**src/rtl/mbist_pkg.sv**
```systemverilog
// mbist_pkg: shared state encoding, default table depth and width helpers for mbist blocks
package mbist_pkg;
  typedef enum logic [1:0] {IDLE, ARMED, COMPLETE} state_t;
  localparam int ENTRIES_DEF = 4;
  function automatic int cnt_w(int n);
    return $clog2(n + 1);
  endfunction
  function automatic int idx_w(int n);
    return n > 1 ? $clog2(n) : 1;
  endfunction
endpackage

```
**src/rtl/mbist_fail_cam.sv**
```systemverilog
// mbist_fail_cam: address storage with valid bits, parallel match and indexed read; lookup port with MBIST_REMAP_EN
module mbist_fail_cam import mbist_pkg::*; #(
  parameter int addr = 3,
  parameter int ENTRIES = ENTRIES_DEF
) (
  input  logic                          clk,
  input  logic                          rst,
  input  logic                          clr,
  input  logic                          we,
  input  logic [idx_w(ENTRIES)-1:0]     wr_idx,
  input  logic [addr-1:0]               wr_addr,
  input  logic [addr-1:0]               dd_addr,
  output logic                          dd_hit,
  input  logic [idx_w(ENTRIES)-1:0]     rd_idx,
  output logic [addr-1:0]               rd_data
`ifdef MBIST_REMAP_EN
  ,
  input  logic [addr-1:0]               lk_addr,
  output logic                          lk_hit,
  output logic [idx_w(ENTRIES)-1:0]     lk_idx
`endif
);
  localparam int IW = idx_w(ENTRIES);
  logic [addr-1:0] mem [ENTRIES];
  logic [ENTRIES-1:0] vld, dd_m;
  always_ff @(posedge clk) begin
    if (rst || clr) begin
      vld <= '0;
    end else if (we) begin
      mem[wr_idx] <= wr_addr;
      vld[wr_idx] <= 1'b1;
    end
  end
  always_comb begin
    dd_m = '0;
    for (int i = 0; i < ENTRIES; i++) dd_m[i] = vld[i] && mem[i] == dd_addr;
  end
  assign dd_hit = |dd_m;
  assign rd_data = int'(rd_idx) < ENTRIES ? mem[rd_idx] : '0;
`ifdef MBIST_REMAP_EN
  logic [ENTRIES-1:0] lk_m;
  always_comb begin
    lk_m = '0;
    lk_idx = '0;
    for (int i = 0; i < ENTRIES; i++) lk_m[i] = vld[i] && mem[i] == lk_addr;
    // scan downward so the lowest matching entry wins
    for (int i = ENTRIES - 1; i >= 0; i--) if (lk_m[i]) lk_idx = IW'(i);
  end
  assign lk_hit = |lk_m;
`endif
endmodule

```
**src/rtl/mbist_fail_log.sv**
```systemverilog
// mbist_fail_log: logs unique mbist failing addresses into a spare-row table and reports repairability.
// Define MBIST_REMAP_EN to add the registered remap lookup port (lk_*).
module mbist_fail_log import mbist_pkg::*; #(
  parameter int addr = 3,
  parameter int ENTRIES = ENTRIES_DEF
) (
  input  logic                          clk,
  input  logic                          rst,
  input  logic                          start,
  input  logic                          fail,
  input  logic [addr-1:0]               fail_addr,
  input  logic                          done,
  output logic [cnt_w(ENTRIES)-1:0]     log_count,
  output logic                          overflow,
  output logic                          log_ready,
  output logic                          repairable,
  input  logic                          rd_en,
  input  logic [idx_w(ENTRIES)-1:0]     rd_idx,
  output logic                          rd_valid,
  output logic [addr-1:0]               rd_addr
`ifdef MBIST_REMAP_EN
  ,
  input  logic [addr-1:0]               lk_addr,
  output logic                          lk_hit,
  output logic [idx_w(ENTRIES)-1:0]     lk_idx
`endif
);
  localparam int CW = cnt_w(ENTRIES);
  localparam int IW = idx_w(ENTRIES);
  state_t state_q, state_d;
  logic [CW-1:0] count_q;
  logic ovf_q, dd_hit, full, log_fail, we, rd_ok;
  logic [addr-1:0] cam_rd;
`ifdef MBIST_REMAP_EN
  logic cam_lk_hit;
  logic [IW-1:0] cam_lk_idx;
`endif
  mbist_fail_cam #(.addr(addr), .ENTRIES(ENTRIES)) u_cam (
    .clk     (clk),
    .rst     (rst),
    .clr     (start),
    .we      (we),
    .wr_idx  (count_q[IW-1:0]),
    .wr_addr (fail_addr),
    .dd_addr (fail_addr),
    .dd_hit  (dd_hit),
    .rd_idx  (rd_idx),
    .rd_data (cam_rd)
`ifdef MBIST_REMAP_EN
    ,
    .lk_addr (lk_addr),
    .lk_hit  (cam_lk_hit),
    .lk_idx  (cam_lk_idx)
`endif
  );
  assign full = count_q == CW'(ENTRIES);
  assign log_fail = state_q == ARMED && !start && fail && !dd_hit;
  assign we = log_fail && !full;
  assign rd_ok = rd_en && CW'(rd_idx) < count_q;
  always_comb state_d = start ? ARMED : (state_q == ARMED && done) ? COMPLETE : state_q;
  always_ff @(posedge clk) begin
    if (rst) begin
      state_q <= IDLE;
      count_q <= '0;
      ovf_q <= 1'b0;
      rd_valid <= 1'b0;
      rd_addr <= '0;
    end else begin
      state_q <= state_d;
      count_q <= start ? '0 : count_q + CW'(we);
      ovf_q <= start ? 1'b0 : ovf_q | (log_fail & full);
      rd_valid <= rd_ok;
      rd_addr <= rd_ok ? cam_rd : '0;
    end
  end
  assign log_count = count_q;
  assign overflow = ovf_q;
  assign log_ready = state_q == COMPLETE;
  assign repairable = log_ready & ~ovf_q;
`ifdef MBIST_REMAP_EN
  always_ff @(posedge clk) begin
    if (rst) begin
      lk_hit <= 1'b0;
      lk_idx <= '0;
    end else begin
      lk_hit <= log_ready & cam_lk_hit;
      lk_idx <= (log_ready & cam_lk_hit) ? cam_lk_idx : '0;
    end
  end
`endif
endmodule

```
**config.mk**
```make
export PLATFORM = asap7
export DESIGN_NAME = mbist_fail_log
export DESIGN_NICKNAME = d
export VERILOG_FILES = /design/src/rtl/mbist_pkg.sv /design/src/rtl/mbist_fail_cam.sv /design/src/rtl/mbist_fail_log.sv
export SDC_FILE = /design/constraint.sdc
export NUM_CORES = 1
export LEC_CHECK = 0
export BUFFER_PORTS_ARGS = -buffer_cell BUFx3_ASAP7_75t_R
export CORE_MARGIN = 0.75
export CORE_UTILIZATION = 30
export CORNER = BC
export DETAILED_ROUTE_END_ITERATION = 10
export PLACE_DENSITY_LB_ADDON = 0.05
export SLEW_MARGIN = 20
export SYNTH_ARGS = -nofsm -noshare
export SYNTH_HDL_FRONTEND = slang
export SYNTH_HIERARCHICAL = 1
export SYNTH_MINIMUM_KEEP_SIZE = 0
export SYNTH_SLANG_ARGS = --single-unit
```
**constraint.sdc**
```tcl
# times in ps, capacitances in fF
create_clock -name clk -period 770 [get_ports clk]
set_input_delay 77 -clock clk [delete_from_list [all_inputs] [get_ports clk]]
set_output_delay 77 -clock clk [all_outputs]
set_load 1 [all_outputs]
```
* After elaboration in Yosys (flattened, before gate mapping)
Memories as Yosys holds them, arrays and structs flattened. A register that Yosys moved wholly into a read port is not among the register bits.
Index checks and enable logic that the tools add are counted.
** Cells by class
- Add/sub/neg operators :: 1
- Bitwise logic cells :: 6
- Equal/unequal tests :: 7
- Reduce and logical (&&, ||, !) cells :: 19
- Order comparisons :: 3
- Muxes and demuxes :: 7
** Operators by type and width (number)
- $eq 3x3->1 :: 4
- $logic_and 1x1->1 :: 11
- $mux 1 :: 6
- $or 4x4->4 :: 1
- $reduce_or 2->1 :: 2
- $reduce_or 4->1 :: 1
- $add 3x1->3 :: 1
- $eq 3x3->1 const B :: 1
- $logic_not 1->1 :: 3
- $lt 2x3->1 :: 1
- $lt 2x3->1 const B :: 1
- $and 1x1->1 :: 2
- $demux 1 s2 :: 1
- $eq 2x1->1 const B :: 1
- $eq 2x2->1 const B :: 1
- $ge 2x1->1 const B :: 1
- $not 1->1 :: 2
- $reduce_bool 2->1 :: 1
- $logic_or 1x1->1 :: 1
- $or 1x1->1 :: 1
** Word-level totals
- Input port bits :: 11
- Memories kept :: 1
- Output and inout port bits :: 10
- RAM bits :: 12
- Word-level logic and storage cells :: 50
- Flip-flop bits (word level) :: 11
** Memory list
- u_cam.mem :: words 4, width 3, rd ports 5, clocked after Yosys merged registers in 1, write ports 1, line mbist_fail_cam.sv:24 : logic [addr-1:0] mem [ENTRIES];

* Logic depth before layout (Yosys ltp)
Gate-level depths: netlist (run 1).
An unclocked memory read counts as a cell.
- Depth in word-level cells :: 10
- Mapped depth :: 10
- Mapped depth without buffers :: 9

* Hierarchy
The synthesis (run 1) kept the hierarchy.
** Modules (own cells, without submodules)
- mbist_fail_cam :: cells an instance 105, area each 13.632 sq um, times used 1
- mbist_fail_log :: cells an instance 53, area each 6.503 sq um, times used 1

* Worst setup path after synthesis (run 1)
OpenSTA, ideal clock, no wires.
- Path kind :: in2reg
- Start :: input port fail_addr[1]
- End :: memory u_cam.mem[2][0]
- Required time :: 762.1 ps
- Buffers on the path :: 1
- Arrival time :: 271.9 ps
- Stages on the path :: 10
- Slack :: 490.2 ps
- Setup time :: 7.9 ps
- Cell sequence :: XOR2x2 -> AND4x1 -> OR4x1 -> INVx1 -> AND5x1 -> AND2x2 -> BUFx6f -> INVx1 -> OR4x1 -> AO21x1
** Between the ends
- Word-level cells in the longest chain between the ends :: 9
** RTL lines
- start, declared :: line mbist_fail_log.sv:11 : input logic [addr-1:0] fail_addr,
- $eq 3x3->1 :: line mbist_fail_cam.sv:36 : for (int i = 0; i < ENTRIES; i++) dd_m[i] = vld[i] && mem[i] == dd_addr;
- $logic_and 1x1->1 :: line mbist_fail_cam.sv:36
- $reduce_or 4->1 * :: line mbist_fail_cam.sv:38 : assign dd_hit = |dd_m;
- named net dd_hit :: line mbist_fail_log.sv:32 : logic ovf_q, dd_hit, full, log_fail, we, rd_ok;
- $logic_not 1->1 * :: line mbist_fail_log.sv:57 : assign log_fail = state_q == ARMED && !start && fail && !dd_hit;
- $logic_and 1x1->1 * :: line mbist_fail_log.sv:57
- $logic_and 1x1->1 * :: line mbist_fail_log.sv:58 : assign we = log_fail && !full;
- named net we :: line mbist_fail_log.sv:32
- $mux 1 * :: line mbist_fail_cam.sv:29 : end else if (we) begin
- $mux 1 * :: line mbist_fail_cam.sv:27 : if (rst || clr) begin
- $mux 1 (not written as such) * :: line mbist_fail_cam.sv:30 : mem[wr_idx] <= wr_addr;
- end, declared :: line mbist_fail_cam.sv:24
The timed path passes the listed nets; every way through them passes the cells marked *.

* Worst setup path after layout (run 1)
- Start :: input port fail_addr[1]
- End :: register u_cam.vld[2]
** Between the ends
- Word-level cells in the longest chain between the ends :: 6
** RTL lines
- $eq 3x3->1 :: line mbist_fail_cam.sv:36
- $logic_and 1x1->1 :: line mbist_fail_cam.sv:36
- $reduce_or 4->1 * :: line mbist_fail_cam.sv:38
- named net dd_hit :: line mbist_fail_log.sv:32
- $logic_not 1->1 * :: line mbist_fail_log.sv:57
- $logic_and 1x1->1 * :: line mbist_fail_log.sv:57
- $logic_and 1x1->1 * :: line mbist_fail_log.sv:58
- named net we :: line mbist_fail_log.sv:32
- end signal, assigned :: line mbist_fail_cam.sv:28 : vld <= '0;
- end signal, assigned by index :: line mbist_fail_cam.sv:31 : vld[wr_idx] <= 1'b1;
- end, declared :: line mbist_fail_cam.sv:25 : logic [ENTRIES-1:0] vld, dd_m;
Marks and branches as above.
A chain may end at the register's enable or synchronous reset.

==> metrics.md, run 1 <==
| Metric | Value |
|---|---|
| Final Net Count | `190` |
| Area of the core | `66.0 um2` |
| Critical path type | `in2reg` |
| Vias in the first global route | `1300` |
| Worst EP required | `799 ps` |
| Final HPWL DP | `303 um` |
| Die height | `9.69 um` |
| Crit-path max cell delay | `37 ps` |
| All-Layer GR Usage | `0.0505` |
| Logic pwr share | `0.172` |
| Maximum VDD drop | `866 uV` |
| Post-cts resize count | `0` |
| Maxcap violations | `0` |
| Clock sinks | `26` |
| Critical path, cell by cell | `BUFx3, XOR2x2, AND4x1, OR4x1, INVx1, AND5x1, AND2x2, INVx1, OR4x1, OAI21x1` |
| Total wire length | `380 um` |
| FF-to-FF path depth | `9` |
| Final setup viols | `0` |
| Most frequent cell after synthesis | `INVx1` |
| Syn Nets | `169` |
| Worst Hold Depth | `1` |
| Cell count after synthesis | `158` |
| Stages on the worst setup path | `10` |
| TNS Setup | `0 ps` |
| Die X | `9.69 um` |
| Row count | `30` |
| Worst Skew | `3.79 ps` |
| TritonRoute pass-1 iters | `4` |
| CTS tree | `done` |
| WL M2 | `166 um` |
| Syn Area/Cell | `0.127 um2` |
| CP Launch Type | `input port` |
| Yosys cell types | `28` |
| Ys async rst share | `0` |
| Gr ovfl total | `0` |
| Largest cells by area after synthesis | `DFFHQNx1 38%, XOR2x2 9.6%, AO21x1 7.0%` |
| Effective utilization at floorplan | `0.305` |
| DR DRC count | `0` |
| Synth area leader | `DFFHQNx1` |
| Top cells by count, synth | `28 x INVx1, 26 x DFFHQNx1, 16 x AO21x1` |
| Cell Pwr Density | `4150 nW/um2` |
| Slew @ Worst Pin | `50.7 ps` |
| RSZ-0062 raised after global routing | `no` |
| Iter 0 DRT Violations | `44` |
| First-pass GRT wire length | `615 um` |
| Cts hold-fix bufs | `0` |
| F_max | `3770 MHz` |
| Gp weighted congestion | `0.553` |
| Final period util | `0.344` |
| Remaining antenna violation count | `0` |
| Largest delay contributor family on the critical path | `simple AND/OR/NAND/NOR gates` |
| Die area | `93.9 um2` |
| Max Root-Sink Buffers | `2` |
| DR WL M4 | `27 um` |
| Synth Register Bits | `26` |
| DR vias/cell | `5.88` |
| Worst EP arrival | `294 ps` |
| Via count | `1399` |
| PortBufs | `20` |
| Reg clk slew, reported paths | `35 ps` |
| Area Overhead vs Synth | `16.6%` |
| Detail Route M3 WL | `178 um` |
| Status | `completed` |
| CP Max Fanout | `9` |
| Clock power frac | `0.256` |
| Share of cells above drive strength 1 | `0.348` |
| Max-slew headroom | `0.841` |
| Root Buffer | `BUFx2` |
| # IOs | `21` |
| Inserted Clock Buffers | `3` |
| Share of the synthesized area in the top cell type | `0.377` |
| P_sw | `25.4 uW` |
| Minimum clock period | `265 ps` |
| Final Hold Viols | `0` |
| Final core utilization | `0.355` |
| Sequential area share after synthesis | `0.377` |
| Prevailing post-synth register cell | `DFFHQNx1` |
| Avg WL per Cell | `1.60 um` |
| Switching Fraction | `0.261` |
| Hold_ws | `36.1 ps` |
| Worst skew pair latency | `38 ps` |
| Seq pwr share | `0.572` |
| Synthesized area | `20.1 um2` |
| Max Slew Vio Count | `0` |
| Postcts setup bufs | `0` |
| Critical Path End Type | `flip-flop` |
| Largest net degree at the start of global routing | `15` |
| Internal | `71.9 uW` |
| Synth warn | `33` |
| Total power | `97.3 uW` |
| Leak Pwr | `0.0153 uW` |
| WP buf/inv | `3` |
| Worst Hold Class | `reg2reg` |
| Slowest-stage cell, CP | `AND5x1` |
| Inserted Diodes | `0` |
| H-Tree Depth | `1` |
-- worst register-to-register path, delay by kind of cell, from the launching register on --
family                 cells  stage delay [ps]
flip-flops                 1               53
AND/OR/NAND/NOR            5              141
XOR/XNOR                   1               26
buffers and inverters      2               25
AO/OA/AOI/OAI              1                8
-- metrics by stage --
step           worst slack [ps]  cells  cell area (um2)
6_report                    505    238             23.5
5_1_grt                     498    238             23.5
4_1_cts                     505    238             23.5
3_5_place_dp                458    234             23.1
3_3_place_gp                460    234             23.1
2_1_floorplan               490    158             20.1
-- cell type report --
type                       count  area [um2]
tap                           60        1.75
inverter                      31        1.41
sequential                    26        7.58
timing repair buffer          20        1.75
clock buffer                   4       0.335
fill                         326        42.6
multi-input combinational     97        10.6
-- flip-flops by register name, indices dropped and copies added, names as in the netlist --
| name | flops |
|---|---|
| overflow | 1 |
| rd_valid | 1 |
| u_cam/mem | 12 |
| log_count | 3 |
| state_q | 2 |
| u_cam/vld | 4 |
| rd_addr | 3 |
-- worst paths after layout --
check	from	endpoint	slack, ps
worst max-delay path	fail_addr[1]	u_cam/vld[2]	505
worst min register to register	u_cam/vld[1]	u_cam/vld[1]	36
worst min-delay path	u_cam/vld[1]	u_cam/vld[1]	36
worst max register to register	u_cam/mem[1][1]	u_cam/vld[2]	509
-- cells by family after synthesis --
logic type / share of synthesized area
AO/OA/AOI/OAI: 0.188
XOR/XNOR: 0.0956
buffers and inverters: 0.0949
flip-flops: 0.377
AND/OR/NAND/NOR: 0.245
-- power groups by stage --
stage | registers, uW | clock network, uW | logic, uW
after floorplan | 57.2 | 0 | 13.2
after global placement | 57.7 | 0 | 16.7
after detailed placement | 57.7 | 0 | 16.7
after CTS | 55.7 | 25.4 | 16.8
after global routing | 55.9 | 26.5 | 17.5
final | 55.7 | 24.9 | 16.7
-- routing by layer --
metal / vias up / track usage / part of all wire
M4: 19 / 0.0152 / 0.071
M1: 577 / - / -
M2: 730 / 0.120 / 0.44
M3: 73 / 0.0962 / 0.47
M6: 0 / 0 / 0
M7: - / 0 / 0
M5: 0 / 0.0137 / 0.021
-- placed cells by master (no fill, tap or decap), drive strengths merged --
master  synthesis  routed
INV            31      31
OR4             6       6
OR5             1       1
OA211           3       3
AO21           16      16
OR3             5       5
XOR2           12      12
AND3            5       5
OAI21           6       6
OR2             3       3
AND4            6       6
AND5            7       7
NOR2            6       6
AO31            1       1
NAND2           4       4
DFFHQN         26      26
OA21            7       7
AOI21           2       2
BUF             4      24
OA22            1       1
AND2            6       6
No activity file was read; power rests on OpenSTA's default activity.
==> inputs of run 2 (changes only) <==
- clock period: 770 -> 210 ps (I/O delays scaled with it)
==> run 2 against run 1 <==
  * The flow now finishes with violations (setup timing)
  * Non-clock buffer count rose by 18
  * Hold slack got worse by 34 ps
  * Utilization rose by 2.9 points
  * First-iteration DRC count fell by 32%
  * Final cell count rose by 8.0%
  * Sequential share of layout area fell by 2.5 points
  * Register-to-register slack got worse by 520 ps
  * Largest cell class unchanged
==> metrics.md, run 2 (synthesis gave the netlist of run 1 again) <==
| Metric | Value |
|---|---|
| Cell Pwr Density | `13900 nW/um2 (+230%)` |
| Max-slew headroom | `0.838 (-0.00319)` |
| Inserted Clock Buffers | `3 (unchanged)` |
| Max FFs per register | `12 (unchanged)` |
| Row count | `30 (unchanged)` |
| TritonRoute pass-1 iters | `2 (-2)` |
| Largest net degree at the start of global routing | `16 (+1)` |
| Largest regs | `u_cam/mem: 12 flops, u_cam/vld: 4 flops` |
| CP Max Fanout | `5 (-4)` |
| Worst EP required | `243 ps (-555 ps)` |
| Area of the core | `66.0 um2 (unchanged)` |
| # IOs | `21 (unchanged)` |
| Inserted Diodes | `0 (unchanged)` |
| Critical path, cell by cell | `XOR2x2, AND4x1, OR4x1, INVx1, AND5x2, AND2x4, NAND2x2, BUFx6f, OAI21x1, OA21x2` |
| Failing checks | `setup timing` |
| Slowest-stage cell, CP | `DFFHQNx1` |
| DP Cell Count | `249 (+6.4%)` |
| Max Root-Sink Buffers | `2 (unchanged)` |
| Final Hold Viols | `0 (unchanged)` |
| Most common cell after layout, fill and taps aside | `BUFx3` |
| H-Tree Depth | `1 (unchanged)` |
| TNS Setup | `-157 ps (-157 ps)` |
| First-pass GRT wire length | `653 um (+6.2%)` |
| Root Buffer | `BUFx2` |
| Share of cells above drive strength 1 | `0.431 (+0.0832)` |
| Maxcap violations | `0 (unchanged)` |
| DR vias/cell | `5.85 (-0.44%)` |
| Dpl cell area | `24.7 um2 (+6.9%)` |
| CP Launch Type | `flip-flop` |
| Remaining antenna violation count | `0 (unchanged)` |
| DR DRC count | `0 (unchanged)` |
| Slew @ Worst Pin | `51.7 ps (+1.02 ps)` |
| Final setup viols | `16 (+16)` |
| Worst skew pair latency | `39 ps (about the same)` |
| Via count | `1504 (+7.5%)` |
| Fillers | `339 (+4.0%)` |
| Die height | `9.69 um (unchanged)` |
| Design Area, Final | `25.4 um2 (+8.3%)` |
| Status | `finished with violations` |
| Clock sinks | `26 (unchanged)` |
| Leak Pwr | `0.0180 uW (+17%)` |
| Gr ovfl total | `0 (unchanged)` |
| Top reg by flops | `u_cam/mem` |
| Worst EP arrival | `256 ps (-38 ps)` |
| Critical Path End Type | `flip-flop` |
| RSZ-0062 raised after global routing | `yes` |
| Crit-path max cell delay | `46 ps (+9 ps)` |
| Max Slew Vio Count | `0 (unchanged)` |
| PortBufs | `20 (unchanged)` |
| Final worst-path setup slack | `-12.7 ps (-518 ps)` |
| Most frequent cells in the layout | `34 x BUFx3, 27 x INVx1, 26 x DFFHQNx1` |
| Worst Hold Class | `in2reg` |
| FF-to-FF path depth | `10 (+1)` |
| Die X | `9.69 um (unchanged)` |
| Gp weighted congestion | `0.562 (+1.5%)` |
| Reg clk slew, reported paths | `34 ps (about the same)` |
| Area Overhead vs Synth | `26.2%` |
| Die area | `93.9 um2 (unchanged)` |
| Final period util | `1.06` |
| Worst Skew | `4.79 ps (+1.00 ps)` |
| Final HPWL DP | `316 um (+4.6%)` |
| Iter 0 DRT Violations | `30 (-32%)` |
| F_max | `4490 MHz` |
| Critical path type | `reg2reg` |
| Minimum clock period | `223 ps` |
| Worst Hold Depth | `2 (+1)` |
| Avg WL per Cell | `1.56 um (-2.5%)` |
| Total wire length | `400 um (+5.3%)` |
| Post-place setup slack | `-21.8 ps (-480 ps)` |
| Non-filler cells, final | `257 (+8.0%)` |
| Maximum VDD drop | `3230 uV (+270%)` |
| All-Layer GR Usage | `0.0539 (+0.00347)` |
| Final Net Count | `209 (+10%)` |
| Vias in the first global route | `1415 (+8.8%)` |
| Effective utilization at floorplan | `0.305 (unchanged)` |
| CTS tree | `done` |
==> run 2: stage by stage <==
step / hold slack (ps) / utilization / total power, uW
after global placement: 34.6 / 0.374 / 275
after floorplan: 15.7 / - / 259
after detailed placement: 33.7 / 0.374 / 275
final: 2.43 / 0.385 / 353
after global routing: 0.822 / 0.385 / 363
after CTS: 0.824 / 0.383 / 355
==> run 2: power breakdown <==
group          internal, uW  switching [uW]
Clock                  22.6            60.9
Combinational          38.0            27.9
Sequential              197            5.87
==> run 2: final timing paths <==
kind	startpoint	to	slack [ps]
setup / recovery	u_cam/mem[1][2]	u_cam/mem[1][1]	-13
hold / removal	fail_addr[1]	u_cam/mem[1][1]	2
setup reg to reg	u_cam/mem[1][2]	u_cam/mem[1][1]	-13
hold reg to reg	u_cam/vld[2]	u_cam/vld[2]	47
==> run 2: repair_timing <==
item / CTS / global route
endpoints found under the hold margin: 1 / 1
pin swaps: 12 / 5
gates resized for setup: 2 / 1
cloned: 1 / 0
hold buffers: 2 / 1
setup buffers: 0 / 0
setup endpoints to repair: 16 / 16
==> run 2: final cells by class <==
type	count	area, um2	share of cell area
Clock inverter	1	0.0729	0.00287
Multi-Input combinational cell	98	11.0	0.433
Sequential cell	26	7.58	0.298
Timing Repair Buffer	38	3.34	0.131
Clock buffer	3	0.219	0.00861
Inverter	31	1.46	0.0574
Tap cell	60	1.75	0.0688
==> run 2: critical path: cells and delay by family (launching register included) <==
family	cells	cell delay, ps
and+or+nand+nor	5	96
DFF	1	46
AOI/OAI and AO/OA	2	26
buffers and inverters	2	25
xor gates and xnor gates	1	23
==> run 2: per-layer routing <==
layer	vias up	track usage	wire length [um]
M2	813	0.120	168
M7	-	0	0
M5	0	0.0190	12
M1	616	-	-
M4	16	0.0152	24
M3	59	0.108	194
M6	0	0	0
==> inputs of run 3 (changes only) <==
- CELL_PAD_IN_SITES_DETAIL_PLACEMENT: not set -> 1
- CELL_PAD_IN_SITES_GLOBAL_PLACEMENT: not set -> 2
- SKIP_CTS_REPAIR_TIMING: not set -> 1
==> run 3 against run 2 <==
  * The flow still finishes with violations (setup timing)
  * Global-route usage rose by 0.37 points
  * Total power increased by 3.2%
  * Critical endpoint is now u_cam/mem[2][0]
  * Register-to-register slack got worse by 3 ps
  * Via count decreased by 1.7%
  * Routed wire length rose by 7.2%
  * First-iteration DRC count is 10% lower
==> metrics.md, run 3 (synthesis gave the netlist of run 1 again) <==
| Metric | Value |
|---|---|
| Status | `finished with violations` |
| Failing checks | `setup timing` |
| Worst Hold Class | `in2reg` |
| CTS tree | `done` |
| Slew @ Worst Pin | `48.9 ps (-2.88 ps)` |
| Crit-path max cell delay | `46 ps (about the same)` |
| DR DRC count | `0 (unchanged)` |
| TNS Setup | `-198 ps (-40.9 ps)` |
| Internal | `269 uW (+4.3%)` |
| All-Layer GR Usage | `0.0576 (+0.00366)` |
| Worst Skew | `4.76 ps (-0.0265 ps)` |
| PortBufs | `20 (unchanged)` |
| Critical path type | `reg2reg` |
| Minimum clock period | `225 ps (+2.62 ps)` |
| Die height | `9.69 um (unchanged)` |
| Gr ovfl total | `0 (unchanged)` |
| Remaining antenna violation count | `0 (unchanged)` |
| Critical Path End Type | `flip-flop` |
| P_sw | `94.9 uW (+0.22%)` |
| Final setup viols | `16 (unchanged)` |
| Worst EP arrival | `256 ps (about the same)` |
| RSZ-0062 raised after global routing | `yes` |
| Inserted Clock Buffers | `3 (unchanged)` |
| Final worst-path setup slack | `-15.3 ps (-2.62 ps)` |
| First-pass GRT wire length | `687 um (+5.2%)` |
| TritonRoute pass-1 iters | `3 (+1)` |
| DR vias/cell | `5.71 (-2.4%)` |
| Final HPWL DP | `342 um (+8.0%)` |
| Vias in the first global route | `1487 (+5.1%)` |
| Area Overhead vs Synth | `27.4%` |
| Critical path, cell by cell | `XOR2x2, AND4x1, OR4x1, INVx1, AND5x2, AND2x4, BUFx3, AND5x1, AO21x1` |
| Cell Pwr Density | `14200 nW/um2 (+2.3%)` |
| R2R Path Start | `u_cam/mem[0][1]` |
| Row count | `30 (unchanged)` |
| Max FFs per register | `12 (unchanged)` |
| # IOs | `21 (unchanged)` |
| Clock sinks | `26 (unchanged)` |
| Die X | `9.69 um (unchanged)` |
| Share of cells above drive strength 1 | `0.437 (+0.00571)` |
| Stages on the worst setup path | `9 (-1)` |
| Effective utilization at floorplan | `0.305 (unchanged)` |
| CP startpoint | `u_cam/mem[0][1]` |
| Maxcap violations | `0 (unchanged)` |
| Largest delay contributor family on the critical path | `simple AND/OR/NAND/NOR gates` |
| Worst EP required | `241 ps (-2 ps)` |
| Worst Hold Depth | `3 (+1)` |
| Hold path start | `done` |
| FF-to-FF path depth | `9 (-1)` |
| Final core utilization | `0.388 (+0.00353)` |
| Gp weighted congestion | `0.545 (-2.9%)` |
| Final Hold Viols | `0 (unchanged)` |
| Avg WL per Cell | `1.66 um (+6.4%)` |
| Most common cell after layout, fill and taps aside | `BUFx3` |
| Switching Fraction | `0.261 (-0.00777)` |
| Max Root-Sink Buffers | `2 (unchanged)` |
| F_max | `4440 MHz (-1.2%)` |
| Via count | `1479 (-1.7%)` |
| H-Tree Depth | `1 (unchanged)` |
| Logic pwr share | `0.190 (+0.003)` |
| Area of the core | `66.0 um2 (unchanged)` |
| Clock power frac | `0.251 (+0.014)` |
| Inserted Diodes | `0 (unchanged)` |
| Die area | `93.9 um2 (unchanged)` |
| Root Buffer | `BUFx2` |
| WP buf/inv | `2 (unchanged)` |
| Most frequent cells in the layout | `38 x BUFx3, 27 x INVx1, 26 x DFFHQNx1` |
| Seq pwr share | `0.559 (-0.017)` |
| Total wire length | `429 um (+7.2%)` |
| Iter 0 DRT Violations | `27 (-10%)` |
| Largest regs | `u_cam/mem: 12 flops, u_cam/vld: 4 flops` |
| Maximum VDD drop | `4020 uV (+25%)` |
| Max-slew headroom | `0.847 (+0.00899)` |
| Leak Pwr | `0.0182 uW (+1.5%)` |
| Top reg by flops | `u_cam/mem` |
| Largest net degree at the start of global routing | `15 (-1)` |
| CP Max Fanout | `6 (+1)` |
| CP Launch Type | `flip-flop` |
| Final period util | `1.07 (+0.0125)` |
| Final Net Count | `211 (+0.96%)` |
| Max Slew Vio Count | `0 (unchanged)` |
| Worst skew pair latency | `40 ps (about the same)` |
| Slowest-stage cell, CP | `DFFHQNx1` |
| Reg clk slew, reported paths | `36 ps (+2 ps)` |
run 3: per-layer routing:
| layer | global-route usage | up-vias | wire length [um] |
|---|---|---|---|
| M5 | 0.0141 | 0 | 11 |
| M7 | 0 | - | 0 |
| M1 | - | 619 | - |
| M3 | 0.122 | 55 | 215 |
| M6 | 0 | 0 | 0 |
| M4 | 0.0169 | 19 | 16 |
| M2 | 0.124 | 786 | 186 |
run 3: stage by stage:
step                std cells  instance area (um2)  setup slack (ps)  total power, uW  hold WS (ps)
detailed placement        249                 24.7             -22.1              275          34.0
CTS                       253                 25.1             -17.8              362         -10.6
global placement          249                 24.7             -20.3              275          34.2
finish                    259                 25.6             -15.3              364          1.80
floorplan                 158                 20.4             -24.6              259          15.7
global route              259                 25.6             -20.2              375         0.746
run 3: path summary, 6_finish.rpt:
kind | slack, ps | endpoint
max reg2reg | -15 | u_cam/mem[2][0]
min | 2 | state_q[1]
min reg2reg | 47 | u_cam/vld[1]
max | -15 | u_cam/mem[2][0]
run 3: power groups by stage:
stage                     sequential [uW]  combinational, uW  clock [uW]
after floorplan                       210               49.4           0
after global placement                211               64.1           0
after detailed placement              211               64.4           0
after CTS                             203               64.5        94.0
after global routing                  204               72.4        98.4
final                                 203               69.3        91.4
run 3: layout make-up:
cell class	count	area [um2]
Clock buffer	4	0.335
Tap cell	60	1.75
Inverter	31	1.46
Timing Repair Buffer	41	3.62
Sequential cell	26	7.58
Multi-Input combinational cell	97	10.9
Fill cell	415	40.4
run 3: tightest hold or removal path, stage by stage:
cell and delay [ps]:
BUFx3 10, AO21x1 13, AND2x2 13
